===== src/rtl/copro_host_pkg.sv =====
// Shared definitions for the coprocessor host master: op codes, FSM states,
// coprocessor register/read-select indices and the poll compare helper.
package copro_host_pkg;

    localparam logic [1:0] OP_WRITE = 2'b00;
    localparam logic [1:0] OP_READ  = 2'b01;
    localparam logic [1:0] OP_POLL  = 2'b10;
    localparam logic [1:0] OP_RSVD  = 2'b11;

    typedef enum logic [2:0] {
        ST_IDLE      = 3'd0,
        ST_WRITE     = 3'd1,
        ST_READ      = 3'd2,
        ST_POLL_READ = 3'd3,
        ST_POLL_WAIT = 3'd4,
        ST_RESP      = 3'd5
    } state_e;

    // Write-side register indices (one writeEnable bit each)
    localparam logic [3:0] REG_PLAINTEXT     = 4'd0;
    localparam logic [3:0] REG_IV            = 4'd1;
    localparam logic [3:0] REG_AES_CSR       = 4'd3;
    localparam logic [3:0] REG_SHA_PLAINTEXT = 4'd4;
    localparam logic [3:0] REG_DIGEST1       = 4'd6;
    localparam logic [3:0] REG_SHA_CSR       = 4'd7;
    localparam logic [3:0] REG_SEED          = 4'd8;
    localparam logic [3:0] REG_PRNG_CSR      = 4'd10;
    localparam logic [3:0] REG_R             = 4'd12;
    localparam logic [3:0] REG_S             = 4'd13;
    localparam logic [3:0] REG_V             = 4'd14;

    // Read-select indices
    localparam logic [3:0] SEL_PLAINTEXT  = 4'd0;
    localparam logic [3:0] SEL_IV         = 4'd1;
    localparam logic [3:0] SEL_CIPHERTEXT = 4'd2;
    localparam logic [3:0] SEL_AES_CSR    = 4'd3;
    localparam logic [3:0] SEL_SEED       = 4'd4;
    localparam logic [3:0] SEL_GENERATED  = 4'd5;
    localparam logic [3:0] SEL_PRNG_CSR   = 4'd6;

    // A masked-out bit never causes a miss, so mask 0 always hits.
    function automatic logic poll_hit(input logic [7:0] data,
                                      input logic [7:0] mask,
                                      input logic [7:0] match);
        return ((data ^ match) & mask) == 8'h00;
    endfunction

endpackage


===== src/rtl/copro_poll_timer.sv =====
// Poll pacing counters: gap_cnt spaces successive poll reads, poll_cnt
// counts reads issued for the current poll command.
module copro_poll_timer #(
    parameter int POLL_GAP = 4,
    parameter int CNT_W    = 11
) (
    input  logic             clock,
    input  logic             reset_n,
    input  logic             start_i,
    input  logic             arm_i,
    input  logic             tick_i,
    input  logic             gap_done_i,
    input  logic [CNT_W-1:0] limit_i,
    output logic             gap_zero_o,
    output logic             at_limit_o
);

    localparam int GAP_W = $clog2(POLL_GAP + 1);
    localparam logic [GAP_W-1:0] GAP_RELOAD = GAP_W'(POLL_GAP - 1);

    logic [GAP_W-1:0] gap_q, gap_d;
    logic [CNT_W-1:0] poll_q, poll_d;

    // Next-state for both counters; a finished gap advances the read count.
    always_comb begin
        gap_d  = gap_q;
        poll_d = poll_q;
        if (start_i) begin
            poll_d = CNT_W'(1'b1);
            gap_d  = {GAP_W{1'b0}};
        end else if (arm_i) begin
            gap_d = GAP_RELOAD;
        end else if (gap_done_i) begin
            poll_d = poll_q + CNT_W'(1'b1);
        end else if (tick_i) begin
            gap_d = gap_q - GAP_W'(1'b1);
        end else begin
            gap_d = gap_q;
        end
    end

    // Counter registers.
    always_ff @(posedge clock or negedge reset_n) begin
        if (!reset_n) begin
            gap_q  <= {GAP_W{1'b0}};
            poll_q <= {CNT_W{1'b0}};
        end else begin
            gap_q  <= gap_d;
            poll_q <= poll_d;
        end
    end

    assign gap_zero_o = (gap_q == {GAP_W{1'b0}});
    assign at_limit_o = (poll_q == limit_i);

endmodule


===== src/rtl/copro_host_master.sv =====
// Host-side initiator for the coprocessor register bus: turns write/read/poll
// commands into writeEnable/writeBus/selectRead activity, one response each.
module copro_host_master
    import copro_host_pkg::*;
#(
    parameter int DATA_W    = 256,
    parameter int ADDR_W    = 4,
    parameter int POLL_GAP  = 4,
    parameter int MAX_POLLS = 1024
) (
    input  logic                     clock,
    input  logic                     reset_n,
    input  logic                     cmd_valid,
    output logic                     cmd_ready,
    input  logic [1:0]               cmd_op,
    input  logic [ADDR_W-1:0]        cmd_addr,
    input  logic [DATA_W-1:0]        cmd_wdata,
    input  logic [7:0]               cmd_mask,
    input  logic [7:0]               cmd_match,
    output logic                     rsp_valid,
    input  logic                     rsp_ready,
    output logic [DATA_W-1:0]        rsp_data,
    output logic                     rsp_err,
    output logic [(1<<ADDR_W)-1:0]   writeEnable,
    output logic [DATA_W-1:0]        writeBus,
    output logic [ADDR_W-1:0]        selectRead,
    input  logic [DATA_W-1:0]        dataOut
);

    localparam int NREG  = 1 << ADDR_W;
    localparam int CNT_W = $clog2(MAX_POLLS + 1);
    localparam logic [CNT_W-1:0] POLL_LIMIT = CNT_W'(MAX_POLLS);
    localparam logic [NREG-1:0]  WE_ONE     = NREG'(1'b1);

    state_e            state_q, state_d;
    logic [NREG-1:0]   we_q, we_d;
    logic [DATA_W-1:0] wbus_q, wbus_d;
    logic [ADDR_W-1:0] sel_q, sel_d;
    logic              rsp_valid_q, rsp_valid_d;
    logic [DATA_W-1:0] rsp_data_q, rsp_data_d;
    logic              rsp_err_q, rsp_err_d;
    logic [7:0]        mask_q, mask_d;
    logic [7:0]        match_q, match_d;

    logic start_s, arm_s, tick_s, gap_done_s, gap_zero_s, at_limit_s, hit_s;

    assign hit_s      = poll_hit(dataOut[7:0], mask_q, match_q);
    assign gap_done_s = tick_s & gap_zero_s;

    copro_poll_timer #(
        .POLL_GAP (POLL_GAP),
        .CNT_W    (CNT_W)
    ) u_timer (
        .clock      (clock),
        .reset_n    (reset_n),
        .start_i    (start_s),
        .arm_i      (arm_s),
        .tick_i     (tick_s),
        .gap_done_i (gap_done_s),
        .limit_i    (POLL_LIMIT),
        .gap_zero_o (gap_zero_s),
        .at_limit_o (at_limit_s)
    );

    // Next-state and next-output logic for the command sequencer.
    always_comb begin
        state_d     = state_q;
        we_d        = we_q;
        wbus_d      = wbus_q;
        sel_d       = sel_q;
        rsp_valid_d = rsp_valid_q;
        rsp_data_d  = rsp_data_q;
        rsp_err_d   = rsp_err_q;
        mask_d      = mask_q;
        match_d     = match_q;
        start_s     = 1'b0;
        arm_s       = 1'b0;
        tick_s      = 1'b0;
        case (state_q)
            ST_IDLE: begin
                if (cmd_valid) begin
                    case (cmd_op)
                        OP_WRITE: begin
                            we_d    = WE_ONE << cmd_addr;
                            wbus_d  = cmd_wdata;
                            state_d = ST_WRITE;
                        end
                        OP_READ: begin
                            sel_d   = cmd_addr;
                            state_d = ST_READ;
                        end
                        OP_POLL: begin
                            sel_d   = cmd_addr;
                            mask_d  = cmd_mask;
                            match_d = cmd_match;
                            start_s = 1'b1;
                            state_d = ST_POLL_READ;
                        end
                        default: begin
                            rsp_err_d   = 1'b1;
                            rsp_data_d  = {DATA_W{1'b0}};
                            rsp_valid_d = 1'b1;
                            state_d     = ST_RESP;
                        end
                    endcase
                end else begin
                    state_d = ST_IDLE;
                end
            end
            ST_WRITE: begin
                we_d        = {NREG{1'b0}};
                rsp_data_d  = {DATA_W{1'b0}};
                rsp_err_d   = 1'b0;
                rsp_valid_d = 1'b1;
                state_d     = ST_RESP;
            end
            ST_READ: begin
                rsp_data_d  = dataOut;
                rsp_err_d   = 1'b0;
                rsp_valid_d = 1'b1;
                state_d     = ST_RESP;
            end
            ST_POLL_READ: begin
                if (hit_s || at_limit_s) begin
                    rsp_data_d  = dataOut;
                    rsp_err_d   = ~hit_s;
                    rsp_valid_d = 1'b1;
                    state_d     = ST_RESP;
                end else begin
                    arm_s   = 1'b1;
                    state_d = ST_POLL_WAIT;
                end
            end
            ST_POLL_WAIT: begin
                tick_s = 1'b1;
                if (gap_zero_s) begin
                    state_d = ST_POLL_READ;
                end else begin
                    state_d = ST_POLL_WAIT;
                end
            end
            ST_RESP: begin
                if (rsp_ready) begin
                    rsp_valid_d = 1'b0;
                    state_d     = ST_IDLE;
                end else begin
                    state_d = ST_RESP;
                end
            end
            default: begin
                we_d        = {NREG{1'b0}};
                rsp_valid_d = 1'b0;
                state_d     = ST_IDLE;
            end
        endcase
    end

    // State and registered-output flops; reset drops any in-flight command.
    always_ff @(posedge clock or negedge reset_n) begin
        if (!reset_n) begin
            state_q     <= ST_IDLE;
            we_q        <= {NREG{1'b0}};
            wbus_q      <= {DATA_W{1'b0}};
            sel_q       <= {ADDR_W{1'b0}};
            rsp_valid_q <= 1'b0;
            rsp_data_q  <= {DATA_W{1'b0}};
            rsp_err_q   <= 1'b0;
            mask_q      <= 8'h00;
            match_q     <= 8'h00;
        end else begin
            state_q     <= state_d;
            we_q        <= we_d;
            wbus_q      <= wbus_d;
            sel_q       <= sel_d;
            rsp_valid_q <= rsp_valid_d;
            rsp_data_q  <= rsp_data_d;
            rsp_err_q   <= rsp_err_d;
            mask_q      <= mask_d;
            match_q     <= match_d;
        end
    end

    assign cmd_ready   = (state_q == ST_IDLE);
    assign writeEnable = we_q;
    assign writeBus    = wbus_q;
    assign selectRead  = sel_q;
    assign rsp_valid   = rsp_valid_q;
    assign rsp_data    = rsp_data_q;
    assign rsp_err     = rsp_err_q;

endmodule


===== config.mk =====
export PLATFORM = asap7
export DESIGN_NAME = copro_host_master
export DESIGN_NICKNAME = d
export VERILOG_FILES = /design/src/rtl/copro_host_pkg.sv /design/src/rtl/copro_poll_timer.sv /design/src/rtl/copro_host_master.sv
export SDC_FILE = /design/constraint.sdc
export NUM_CORES = 1
export LEC_CHECK = 0
export BUFFER_PORTS_ARGS = -buffer_cell BUFx3_ASAP7_75t_R
export CAP_MARGIN = 40
export CORE_AREA = 3 3 33.7 33.9
export CORNER = TC
export CTS_CLUSTER_SIZE = 30
export DETAILED_ROUTE_END_ITERATION = 7
export DIE_AREA = 0 0 36.7 36.9
export MAX_ROUTING_LAYER = M5
export PLACE_DENSITY_LB_ADDON = 0.15
export SETUP_SLACK_MARGIN = 2.0
export SYNTH_ARGS = -nofsm -noshare
export SYNTH_HDL_FRONTEND = slang
export SYNTH_SLANG_ARGS = --single-unit

===== constraint.sdc =====
# times in ps, capacitances in fF
create_clock -name clock -period 600 [get_ports clock]
set_input_delay 90 -clock clock [delete_from_list [all_inputs] [get_ports clock]]
set_output_delay 90 -clock clock [all_outputs]
set_load 1 [all_outputs]

Yosys cells after proc, flatten, opt, wreduce, memory -nomap -nowiden
Cells that the tools add are included.

word-level totals
  bits in registers = 567
  logic and storage cells = 90
  input bits = 538

operators by class
  bitwise logic cells = 6
  $add $sub $neg = 2
  eq/ne operators = 15
  mux-type cells = 33
  reductions and logical operators = 22
  shift-type cells = 1

operator list
  operator                                                             count
  256-bit case mux with 4 select lines                                 1
  256-bit 2-to-1 mux                                                   3
  11-bit 2-to-1 mux                                                    3
  16-bit 2-to-1 mux                                                    2
  16-bit case mux with 2 select lines                                  1
  3-bit 2-to-1 mux                                                     7
  1-bit by 4-bit left shift with 16-bit output (first input constant)  1
  3-bit case mux with 5 select lines                                   1
  1-bit 2-to-1 mux                                                     12
  3-bit AND reduction                                                  4
  11-bit by 1-bit adder with 11-bit output (second input constant)     1
  11-bit == test (second input constant)                               1
  2-bit inequality test (second input constant)                        5
  3-bit case mux with 3 select lines                                   1
  8-bit AND                                                            1
  8-bit logical NOT                                                    1
  4-bit AND reduction                                                  2
  8-bit XOR                                                            1
  3-bit by 2-bit == test with 1-bit output (second input constant)     2
  3-bit == test (second input constant)                                2
  3-bit logical NOT                                                    2
  3-bit nonzero test                                                   2
  1-bit case mux with 5 select lines                                   1
  5-bit AND reduction                                                  1
  other kinds (17)                                                     21

Longest topological paths before layout
Gate-level depths: netlist of the first run.

  depth in word-level cells = 8
  depth in mapped cells = 9
  gate-level depth less buffers = 5

Modules after synthesis
A second synthesis of the first run with hierarchy kept.

second synthesis, totals
  cell total of the unflattened synthesis = 2233
  area total of the unflattened synthesis = 347.835 um2

by module, submodules not included
  module             cells each  seq. area each (um2)  area each (um2)  times used
  copro_host_master  2153        209.631               335.005          1
  copro_poll_timer   80          5.307                 12.830           1

Least setup slack after synthesis of the first run
No wires, ideal clock.

  path kind = input to register
  start = input dataOut[4]
  end = register rsp_data_q[100] (netlist: rsp_data[100])
  setup time = 8.4 ps
  stages = 8
  setup slack = 283.9 ps
  data arrival time = 307.6 ps
  path buffers = 3
  path through = XOR2x2 > OAI22x1 > OR4x1 > AO221x1 > BUFx6f > BUFx12f > BUFx6f > AO22x2

between the ends
  longest elaborated chain between the ends = 6

ends and longest elaborated chain
  what                             line                      source
  start: declaration               copro_host_master.sv:27   input logic [DATA_W-1:0] dataOut
  8-bit XOR                        copro_host_pkg.sv:45      return ((data ^ match) & mask) == 8'h00;
  8-bit AND                        copro_host_pkg.sv:45
  8-bit logical NOT                copro_host_pkg.sv:45
  1-bit logical OR                 copro_host_master.sv:124  if (hit_s || at_limit_s) begin
  2-bit inequality test (no line)  -
  4-bit AND reduction (no line)    -
  end signal: assignment           copro_host_master.sv:166  rsp_data_q <= {DATA_W{1'b0}};
  end signal: assignment           copro_host_master.sv:176  rsp_data_q <= rsp_data_d;
  end: declaration                 copro_host_master.sv:40   logic [DATA_W-1:0] rsp_data_q, rsp_data_d;

No other way between the ends.
A chain may end at the register's enable or synchronous reset.

Final worst setup path of the first run
  start = register state_q[2]
  end = register rsp_data_q[139] (netlist: rsp_data[139])

between the ends
  longest elaborated chain between the ends = 3

ends and longest elaborated chain
  what                                                                          line                      source
  start: declaration                                                            copro_host_master.sv:35   state_e state_q, state_d;
  start signal: assignment                                                      copro_host_master.sv:171  state_q <= state_d;
  3-bit by 2-bit == test with 1-bit output (tied with other cells)              copro_host_master.sv:79   case (state_q)
  4-bit nonzero test (no line) / 2-bit inequality test (equally long branches)  -
  4-bit AND reduction (no line)                                                 -

Parallel ways exist; a longest one is shown, timed or not.

==> results of run 1 <==
critical path, cell delays in order, from the launching register on:
cell	delay, ps
DFFASRHQNx1	90
INVx1	37
OR3x1	42
NOR2x2	17
AO221x2	61
BUFx3	75
AO22x2	54
state kept, by name, summed over array words and instances (netlist names):
signal / count
u_timer.poll_q: 11
rsp_err: 1
state_q: 3
writeEnable: 16
writeBus: 256
rsp_valid: 1
rsp_data: 256
mask_q: 8
selectRead: 4
u_timer.gap_q: 3
match_q: 8
synthesized netlist by cell type:
| cell | n | area, sq um |
|---|---|---|
| DFFASRHQNx1 | 567 | 214.9 |
| INVx1 | 551 | 24.10 |
| AO21x1 | 283 | 24.76 |
| NOR2x1 | 274 | 23.97 |
| AO22x2 | 240 | 34.99 |
| BUFx3 | 56 | 4.899 |
| BUFx2 | 41 | 2.989 |
| BUFx6f | 26 | 3.791 |
| OR3x1 | 23 | 2.012 |
| OAI21x1 | 19 | 2.216 |
| AO22x1 | 16 | 2.100 |
| NAND2x1 | 14 | 1.225 |
| AND2x2 | 12 | 1.050 |
| AND3x1 | 11 | 0.9623 |
| OR4x1 | 11 | 1.123 |
| XOR2x2 | 11 | 1.764 |
| OR2x2 | 5 | 0.4374 |
| AND4x1 | 4 | 0.4082 |
| AOI21x1 | 4 | 0.4666 |
| OA211x2 | 4 | 0.4666 |
| OA22x2 | 4 | 0.5832 |
| OAI22x1 | 4 | 0.5832 |
| BUFx4f | 3 | 0.3499 |
| OA21x2 | 3 | 0.3062 |
| BUFx12f | 2 | 0.5249 |
| OR5x1 | 2 | 0.2333 |
| AND5x2 | 1 | 0.2916 |
| AO221x1 | 1 | 0.1458 |
| AO32x1 | 1 | 0.1166 |
| AOI221x1 | 1 | 0.2041 |
| AOI22x1 | 1 | 0.1458 |
| NAND3x1 | 1 | 0.1604 |
| NOR2x2 | 1 | 0.1458 |
| TIEHIx1 | 1 | 0.04374 |
| XNOR2x2 | 1 | 0.1604 |
final cells by class:
class                      instances  area [sq um]
clock buffer                      55         13.69
clock inverter                     5        0.4811
fill                            4930         450.6
inverter                         551         24.10
multi-input combinational        952         101.0
sequential                       567         214.9
tap                              283         8.252
tie                              567         24.80
timing repair buffer            1103         97.92
cells by family after synthesis:
| group | after synthesis | share of synthesized area (%) |
|---|---|---|
| buffers and inverters | 679 | 10.39 |
| AO/OA/AOI/OAI | 581 | 19.02 |
| flip-flops | 567 | 60.95 |
| AND/OR/NAND/NOR | 359 | 9.079 |
| XOR/XNOR | 12 | 0.5457 |
| other | 1 | 0.01240 |
where the power goes:
group	internal, mW	switching (mW)	total, mW	leakage [nW]
clock	0.476	0.402	0.877	21.5
sequential	1.75	0.299	2.05	91.6
combinational	1.31	1.15	2.46	244
metal layers:
| metal | vias to the layer above | part of all wire (%) | GRT usage, % |
|---|---|---|---|
| M4 | 683 | 19 | 9.751 |
| M2 | 15040 | 31 | 24.08 |
| M1 | 9456 | - | - |
| M7 | - | 0 | - |
| M6 | 0 | 0 | - |
| M5 | 0 | 11 | 6.980 |
| M3 | 2337 | 40 | 20.71 |
stage by stage:
stage / setup WS (ps) / util, % / instance area [sq um]
final: 154.5 / 51.85 / 485.2
after detailed placement: 169.9 / 50.26 / 470.3
after floorplan: 283.9 / - / 377.4
after global routing: 146.6 / 51.85 / 485.2
after CTS: 172.7 / 51.78 / 484.6
after global placement: 167.8 / 50.26 / 470.3
worst max-delay path by stage:
stage / start / end / slack, ps / cells after the start
after floorplan: dataOut[4] / rsp_data[100]$_DFFE_PN0P_ / 284 / 8
after global placement: dataOut[4] / rsp_data[137]$_DFFE_PN0P_ / 168 / 7
final: state_q[2]$_DFF_PN0_ / rsp_data[139]$_DFFE_PN0P_ / 154 / 6
after global routing: state_q[2]$_DFF_PN0_ / rsp_data[165]$_DFFE_PN0P_ / 147 / 6
after detailed placement: dataOut[4] / rsp_data[139]$_DFFE_PN0P_ / 170 / 7
after CTS: state_q[2]$_DFF_PN0_ / rsp_data[224]$_DFFE_PN0P_ / 173 / 6
==> results.ini, run 1 <==
[finish]
layout-drive-gt1-share_pct = 38.05
nets = 4314
final_common_cell = BUFx3
antenna-diode-count = 0
final_cells = 4083
layout_common_cells = BUFx3 (1082), DFFASRHQNx1 (567), TIEHIx1 (567)
area_growth_pct = 37.59

[timing]
whs_ps = 9.694
setup_tns_ps = 0
rsz0062_at_grt = no
fin_crit_ps = 445.5
worst-slew-pin-transition_ps = 308.0
setup_viol_count_final = 0
fmax_mhz = 2245
fin_crit_sh_pct = 74.26
finClkSkew_ps = 12.53
drv_slew = 0
final_hold_viol_count = 0
relSlewSlack_pct = 3.736

[worst_setup_path]
criticalPathCategory = flop to flop
cp_max_fo = 63
reg2reg_depth = 6
required_ps = 671
r2r_setup_slack_ps = 154
rr_startpoint = state_q[2]$_DFF_PN0_
crit_arrival_ps = 516
rr_endpoint = rsp_data[139]$_DFFE_PN0P_
cp-start-kind = flop
critPathCaptureType = flop

[grt]
grt_pass1_vias = 23080
track_usage_pct = 15.96
grt_overflow_total = 0
grt_pass1_wl_mm = 19.13
grt_max_degree = 155

[job]
maxCapViolCount = 0

[detailed_routing]
m2_length_mm = 4.502
avgRoutedWirePerCell_microns = 3.543
viasPerCell = 6.740
first_pass_iters = 7
antenna_left = 0
drc_errors = 0
first_iter_violations = 790
dr_wl_m3_mm = 5.719
routed_wl_mm = 14.47
wl_m4_mm = 2.690
vias = 27520

[place]
place_congestion = 0.6446
dp_hpwl_mm = 11.96
dpl.cell_count = 4018
port_buffers = 1072

[logic_synthesis]
synthesis.area_sq_um = 352.7
yosysSeqAreaShare_pct = 60.95
synth_seq_cells = 567
synth_warnings = 1
netlist_instances = 2199
yosysUniqueCellTypes = 35
avgSynthCellArea_sq_um = 0.1604

[floorplan]
initial_core_util_pct = 37.69
die-area_sq_mm = 0.001354
ios = 1073
num_rows = 113
coreArea_sq_um = 935.8
die_w_microns = 36.70
chipHeight_microns = 36.90

[hold_path]
min_to = rsp_data[249]$_DFFE_PN0P_
hold_start = dataOut[249]
hold_class = input port to flop
min_delay_path_depth = 2

[pwr]
irDropWorstVdd_v = 0.003438
power_leakage_nw = 357.1
powerDensity_mw_per_mm2 = 11120
power_mw = 5.394

[outcome]
status = finished clean

[clocking]
cts_tree = done
cts_resized = 0
clock_path_buffers = 3
htreeDepth = 2
cts_buffers = 34
cts_hold_buf = 1
postCtsSetupBuffers = 0
clkLatencyLatePin_ps = 98
clkTransAtPathRegs_ps = 17
numClockSinks = 567
root_buffer = BUFx8

No activity file was read; power rests on OpenSTA's default activity.
==> run 2: changes to the inputs <==
--- a/config.mk
+++ b/config.mk
@@ -5,13 +5,14 @@
 export SDC_FILE = /design/constraint.sdc
 export NUM_CORES = 1
 export LEC_CHECK = 0
+export ABC_AREA = 1
 export BUFFER_PORTS_ARGS = -buffer_cell BUFx3_ASAP7_75t_R
 export CAP_MARGIN = 40
-export CORE_AREA = 3 3 33.7 33.9
+export CORE_MARGIN = 3
+export CORE_UTILIZATION = 45
 export CORNER = TC
 export CTS_CLUSTER_SIZE = 30
 export DETAILED_ROUTE_END_ITERATION = 7
-export DIE_AREA = 0 0 36.7 36.9
 export MAX_ROUTING_LAYER = M5
 export PLACE_DENSITY_LB_ADDON = 0.15
 export SETUP_SLACK_MARGIN = 2.0
==> constraint.sdc (replaced) <==
# times in ps, capacitances in fF
create_clock -name clock -period 420 [get_ports clock]
set_input_delay 63 -clock clock [delete_from_list [all_inputs] [get_ports clock]]
set_output_delay 63 -clock clock [all_outputs]
set_load 1 [all_outputs]
==> results.ini, run 2 <==
[outcome]
status = finished clean

[detailed_routing]
drc_errors = 0
viasPerCell = 6.705
first_pass_iters = 4
first_iter_violations = 976
routed_wl_mm = 15.91
vias = 36280
antenna_left = 0
avgRoutedWirePerCell_microns = 2.940

[worst_setup_path]
cp-start-kind = flop
critPathCaptureType = flop
r2r_setup_slack_ps = 21
cp_max_fo = 103
cp_num_buf_inv = 3
path_cells = NAND2x2 > NOR2x2 > BUFx10 > BUFx24 > BUFx10 > AND3x1 > AO21x1
path_common_cell = BUFx10
reg2reg_depth = 7
criticalPathCategory = flop to flop
rr_startpoint = state_q[1]$_DFF_PN0_
required_ps = 503
rr_endpoint = writeBus[144]$_DFFE_PN0P_
cpPeakStageDelay_ps = 71
path_delay_family = buffers and inverters
crit_arrival_ps = 482
cp_slowest_cell = DFFASRHQNx1

[floorplan]
die_w_microns = 36.39
num_rows = 111
initial_core_util_pct = 45.70
chipHeight_microns = 36.39
ios = 1073
coreArea_sq_um = 909.5
die-area_sq_mm = 0.001324

[logic_synthesis]
synthFlopType = DFFASRHQNx1
yosysSeqAreaShare_pct = 51.71
synth_top_area_cell = DFFASRHQNx1
synthDominantCellAreaShare_pct = 51.71
synth_seq_cells = 567
netlist_instances = 3123
synth_most_common_cell = NAND2x1
yosysUniqueCellTypes = 28
synthesis.area_sq_um = 415.6
synth_warnings = 1
ys_async_sr_fraction_pct = 100.0
synth_area_leaders = DFFASRHQNx1 (52%), NAND2x1 (17%), AND3x1 (11%)
synthTopCellsByCount = NAND2x1 (792), INVx1 (579), DFFASRHQNx1 (567)
avgSynthCellArea_sq_um = 0.1331

[clocking]
clock_path_buffers = 3
numClockSinks = 567
htreeDepth = 2
root_buffer = BUFx8
cts_tree = done
clkTransAtPathRegs_ps = 19
cts_buffers = 34
clkLatencyLatePin_ps = 93

[finish]
final_common_cell = BUFx3
area_growth_pct = 39.77
layout-drive-gt1-share_pct = 32.65
antenna-diode-count = 0
nets = 5649
layout_common_cells = BUFx3 (1106), NAND2x1 (791), INVx1 (578)

[timing]
fmax_mhz = 2506
fin_crit_ps = 399.1
drv_slew = 0
setup_tns_ps = 0
worst-slew-pin-transition_ps = 313.0
finClkSkew_ps = 8.950
setup_ws_ps = 20.89
fin_crit_sh_pct = 95.03
setup_viol_count_final = 0
relSlewSlack_pct = 2.194
rsz0062_at_grt = no
final_hold_viol_count = 0

[pwr]
power_mw = 7.536
irDropWorstVdd_v = 0.009562
power_leakage_nw = 457.3
powerDensity_mw_per_mm2 = 12970

[hold_path]
hold_class = input port to flop
hold_start = dataOut[19]
min_delay_path_depth = 4
min_to = rsp_data[19]$_DFFE_PN0P_

[grt]
grt_max_degree = 194
grt_overflow_total = 0
track_usage_pct = 17.88
grt_pass1_wl_mm = 21.82
grt_pass1_vias = 31340

[place]
place_congestion = 0.6700
dp_slack_ps = 44.00
port_buffers = 1072
dp_hpwl_mm = 12.47

[job]
maxCapViolCount = 0

[run 2: worst reg2reg max path, stage delays in order (launching register included)]
cell and delay (ps):
DFFASRHQNx1 71, NAND2x2 29, NOR2x2 23, BUFx10 31, BUFx24 102, BUFx10 40
AND3x1 71, AO21x1 23
[run 2: logic make-up after synthesis]
| group | count (synthesis) | synth area share, % |
|---|---|---|
| buffers and inverters | 790 | 10.51 |
| other | 1 | 0.01052 |
| AOI/OAI and AO/OA | 333 | 7.286 |
| xor gates and xnor gates | 1 | 0.03859 |
| and+or+nand+nor | 1431 | 30.45 |
| DFF | 567 | 51.71 |
[run 2: per-layer routing]
metal / up-vias / GRT usage (%) / routed length (microns)
M1: 12930 / - / -
M2: 19430 / 27.74 / 4719
M3: 3243 / 24.72 / 6676
M4: 679 / 9.663 / 3104
M5: 0 / 6.252 / 1409
M6: 0 / - / 0
M7: - / - / 0
[run 2: worst max-delay path by stage]
| stage | start | end | slack [ps] | depth (start not counted) |
|---|---|---|---|---|
| 5_1_grt | match_q[3]$_DFFE_PN0P_ | rsp_data[210]$_DFFE_PN0P_ | 23 | 9 |
| 3_3_place_gp | state_q[1]$_DFF_PN0_ | u_timer.poll_q[1]$_DFFE_PN0P_ | 51 | 7 |
| 4_1_cts | state_q[1]$_DFF_PN0_ | cmd_ready | 15 | 4 |
| 2_1_floorplan | state_q[1]$_DFF_PN0_ | rsp_data[225]$_DFFE_PN0P_ | 110 | 8 |
| 3_5_place_dp | state_q[1]$_DFF_PN0_ | u_timer.poll_q[1]$_DFFE_PN0P_ | 44 | 7 |
| 6_report | state_q[1]$_DFF_PN0_ | writeBus[144]$_DFFE_PN0P_ | 21 | 7 |
[run 2: metrics by stage]
stage	cells	utilization [%]	hold slack (ps)	area, sq um
finish	5411	63.88	4.611	581.0
global route	5411	63.88	0.05008	581.0
CTS	5408	63.77	0.003615	580.0
detailed placement	4892	58.54	60.71	532.4
global placement	4892	58.54	59.40	532.4
floorplan	3689	-	41.84	440.4
[run 2: area by class of cell]
type / count / area [sq um]
fill: 4935 / 328.6
sequential: 567 / 214.9
multi-input combinational: 1765 / 157.1
timing repair buffer: 1596 / 136.5
inverter: 580 / 25.44
tie: 567 / 24.80
clock buffer: 51 / 13.36
tap: 278 / 8.106
clock inverter: 7 / 0.8019
[run 2: timing repair]
item / CTS / global route
gates resized for setup: 1 / 0
hold endpoints to repair: 540 / 1
setup buffers: 1 / 0
hold buffers: 457 / 1
endpoints found under the setup margin: 1 / 0
[run 2: power by group]
| group | leakage, nW | switching (mW) | internal, mW |
|---|---|---|---|
| logic | 348 | 2.34 | 1.61 |
| registers | 87.8 | 0.194 | 2.14 |
| clock network | 21.3 | 0.580 | 0.671 |
==> run 3: changes to the inputs <==
--- a/config.mk
+++ b/config.mk
@@ -5,11 +5,10 @@
 export SDC_FILE = /design/constraint.sdc
 export NUM_CORES = 1
 export LEC_CHECK = 0
-export ABC_AREA = 1
 export BUFFER_PORTS_ARGS = -buffer_cell BUFx3_ASAP7_75t_R
 export CAP_MARGIN = 40
 export CORE_MARGIN = 3
-export CORE_UTILIZATION = 45
+export CORE_UTILIZATION = 35
 export CORNER = TC
 export CTS_CLUSTER_SIZE = 30
 export DETAILED_ROUTE_END_ITERATION = 7
==> results.ini, run 3 (synthesized netlist as in run 1, its figures left out) <==
[outcome]
status = finished clean

[finish]
nets = 5392
layout_common_cells = BUFx3 (1100), BUFx2 (1041), DFFASRHQNx1 (567), TIEHIx1 (567), INVx1 (551)
layout-drive-gt1-share_pct = 51.74
final_util_pct = 57.09
fin_area_sq_um = 566.8
antenna-diode-count = 0
fill_cells = 5187
final_common_cell = BUFx3
area_growth_pct = 60.73

[worst_setup_path]
cp_max_fo = 67
crit_arrival_ps = 486
cp_slowest_cell = DFFASRHQNx1
crit_cells = 6
reg2reg_depth = 6
cp-start-kind = flop
criticalPathCategory = flop to flop
path_delay_family = compound AO/OA/AOI/OAI gates
required_ps = 492
cpPeakStageDelay_ps = 79
critPathCaptureType = flop
path_cells = INVx1 > OR3x1 > NOR2x2 > AO221x2 > BUFx6f > AO22x2
cp_num_buf_inv = 2

[detailed_routing]
avgRoutedWirePerCell_microns = 2.973
viasPerCell = 6.392
drc_errors = 0
routed_wl_mm = 15.37
first_pass_iters = 4
first_iter_violations = 666
antenna_left = 0
vias = 33040

[floorplan]
num_rows = 116
ios = 1073
coreArea_sq_um = 992.8
die-area_sq_mm = 0.001424
chipHeight_microns = 37.74
die_w_microns = 37.74
initial_core_util_pct = 35.52

[clocking]
htreeDepth = 2
clkLatencyLatePin_ps = 96
root_buffer = BUFx8
numClockSinks = 567
cts_buffers = 35
clkTransAtPathRegs_ps = 17
clock_path_buffers = 3
cts_tree = done

[place]
dp_slack_ps = 51.75
port_buffers = 1072
placed_cell_area_sq_um = 476.8
dp_hpwl_mm = 12.18
place_congestion = 0.6409

[grt]
track_usage_pct = 15.97
grt_overflow_total = 0
grt_pass1_vias = 27510
grt_pass1_wl_mm = 20.68
grt_max_degree = 80

[timing]
fin_crit_ps = 413.8
fmax_mhz = 2417
worst-slew-pin-transition_ps = 211.2
setup_ws_ps = 6.235
relSlewSlack_pct = 33.99
rsz0062_at_grt = no
setup_tns_ps = 0
finClkSkew_ps = 9.230
fin_crit_sh_pct = 98.52
final_hold_viol_count = 0
drv_slew = 0
setup_viol_count_final = 0

[hold_path]
hold_class = input port to flop
min_delay_path_depth = 3

[job]
maxCapViolCount = 0

[pwr]
power_leakage_nw = 440.6
irDropWorstVdd_v = 0.005684
powerDensity_mw_per_mm2 = 14110
power_mw = 8.000

run 3: cell types whose count changed in the layout (fill, tap and decap cells not counted), moves of 10 or more:
cell	previous run	this run
OR3x1	11	23
NOR3x1	14	0
NAND2x1	791	14
XOR2x2	1	11
AO22x2	0	240
BUFx6f	20	39
AO21x1	298	283
AO22x1	0	16
INVx1	578	551
AND3x1	541	11
NOR2x1	51	274
BUFx2	462	1041
run 3: metal layers:
layer  global-route usage (%)  wire (microns)  share of wire [%]
M2                      24.50            4832                 31
M6                          -               0                  0
M5                      4.801            1010                6.6
M4                      8.122            2601                 17
M3                      23.26            6923                 45
M7                          -               0                  0
run 3: report_power, final:
part / switching [mW] / leakage [nW] / internal [mW]
Combinational: 1.76 / 327 / 2.05
Sequential: 0.420 / 91.6 / 2.50
Clock: 0.590 / 21.6 / 0.676
run 3: worst min-delay path, cell delays in order:
cell	delay (ps)
BUFx2	18
BUFx3	17
AO21x1	19
run 3: path summary, 6_finish.rpt:
path	from	slack [ps]	to
setup reg to reg	state_q[2]$_DFF_PN0_	6	rsp_data[223]$_DFFE_PN0P_
min in group asynchronous	reset_n	18	rsp_data[112]$_DFFE_PN0P_
max in group asynchronous	reset_n	323	mask_q[1]$_DFFE_PN0P_
hold / removal	cmd_wdata[56]	10	writeBus[56]$_DFFE_PN0P_
hold reg to reg	writeEnable[15]$_DFFE_PN0P_	57	writeEnable[15]$_DFFE_PN0P_
setup / recovery	state_q[2]$_DFF_PN0_	6	rsp_data[223]$_DFFE_PN0P_
run 3: metrics by stage:
step                      hold WS, ps  std cells
after floorplan                 41.84       2765
final                           9.916       5169
after global placement          56.85       4072
after detailed placement        56.62       4072
after global routing           0.3269       5169
after CTS                      -23.69       4961
run 3: cell type report:
type                       count  area (sq um)  area share, %
inverter                     551         24.10          4.252
clock buffer                  53         13.47          2.377
sequential                   567         214.9          37.92
tie                          567         24.80          4.375
multi-input combinational    952         101.0          17.83
tap                          291         8.486          1.497
timing repair buffer        2180         179.1          31.59
clock inverter                 8        0.9331         0.1646
run 3: timing repair:
action	4_1_cts	5_1_grt
setup buffers	0	0
hold buffers	828	208
hold endpoints to repair	612	121
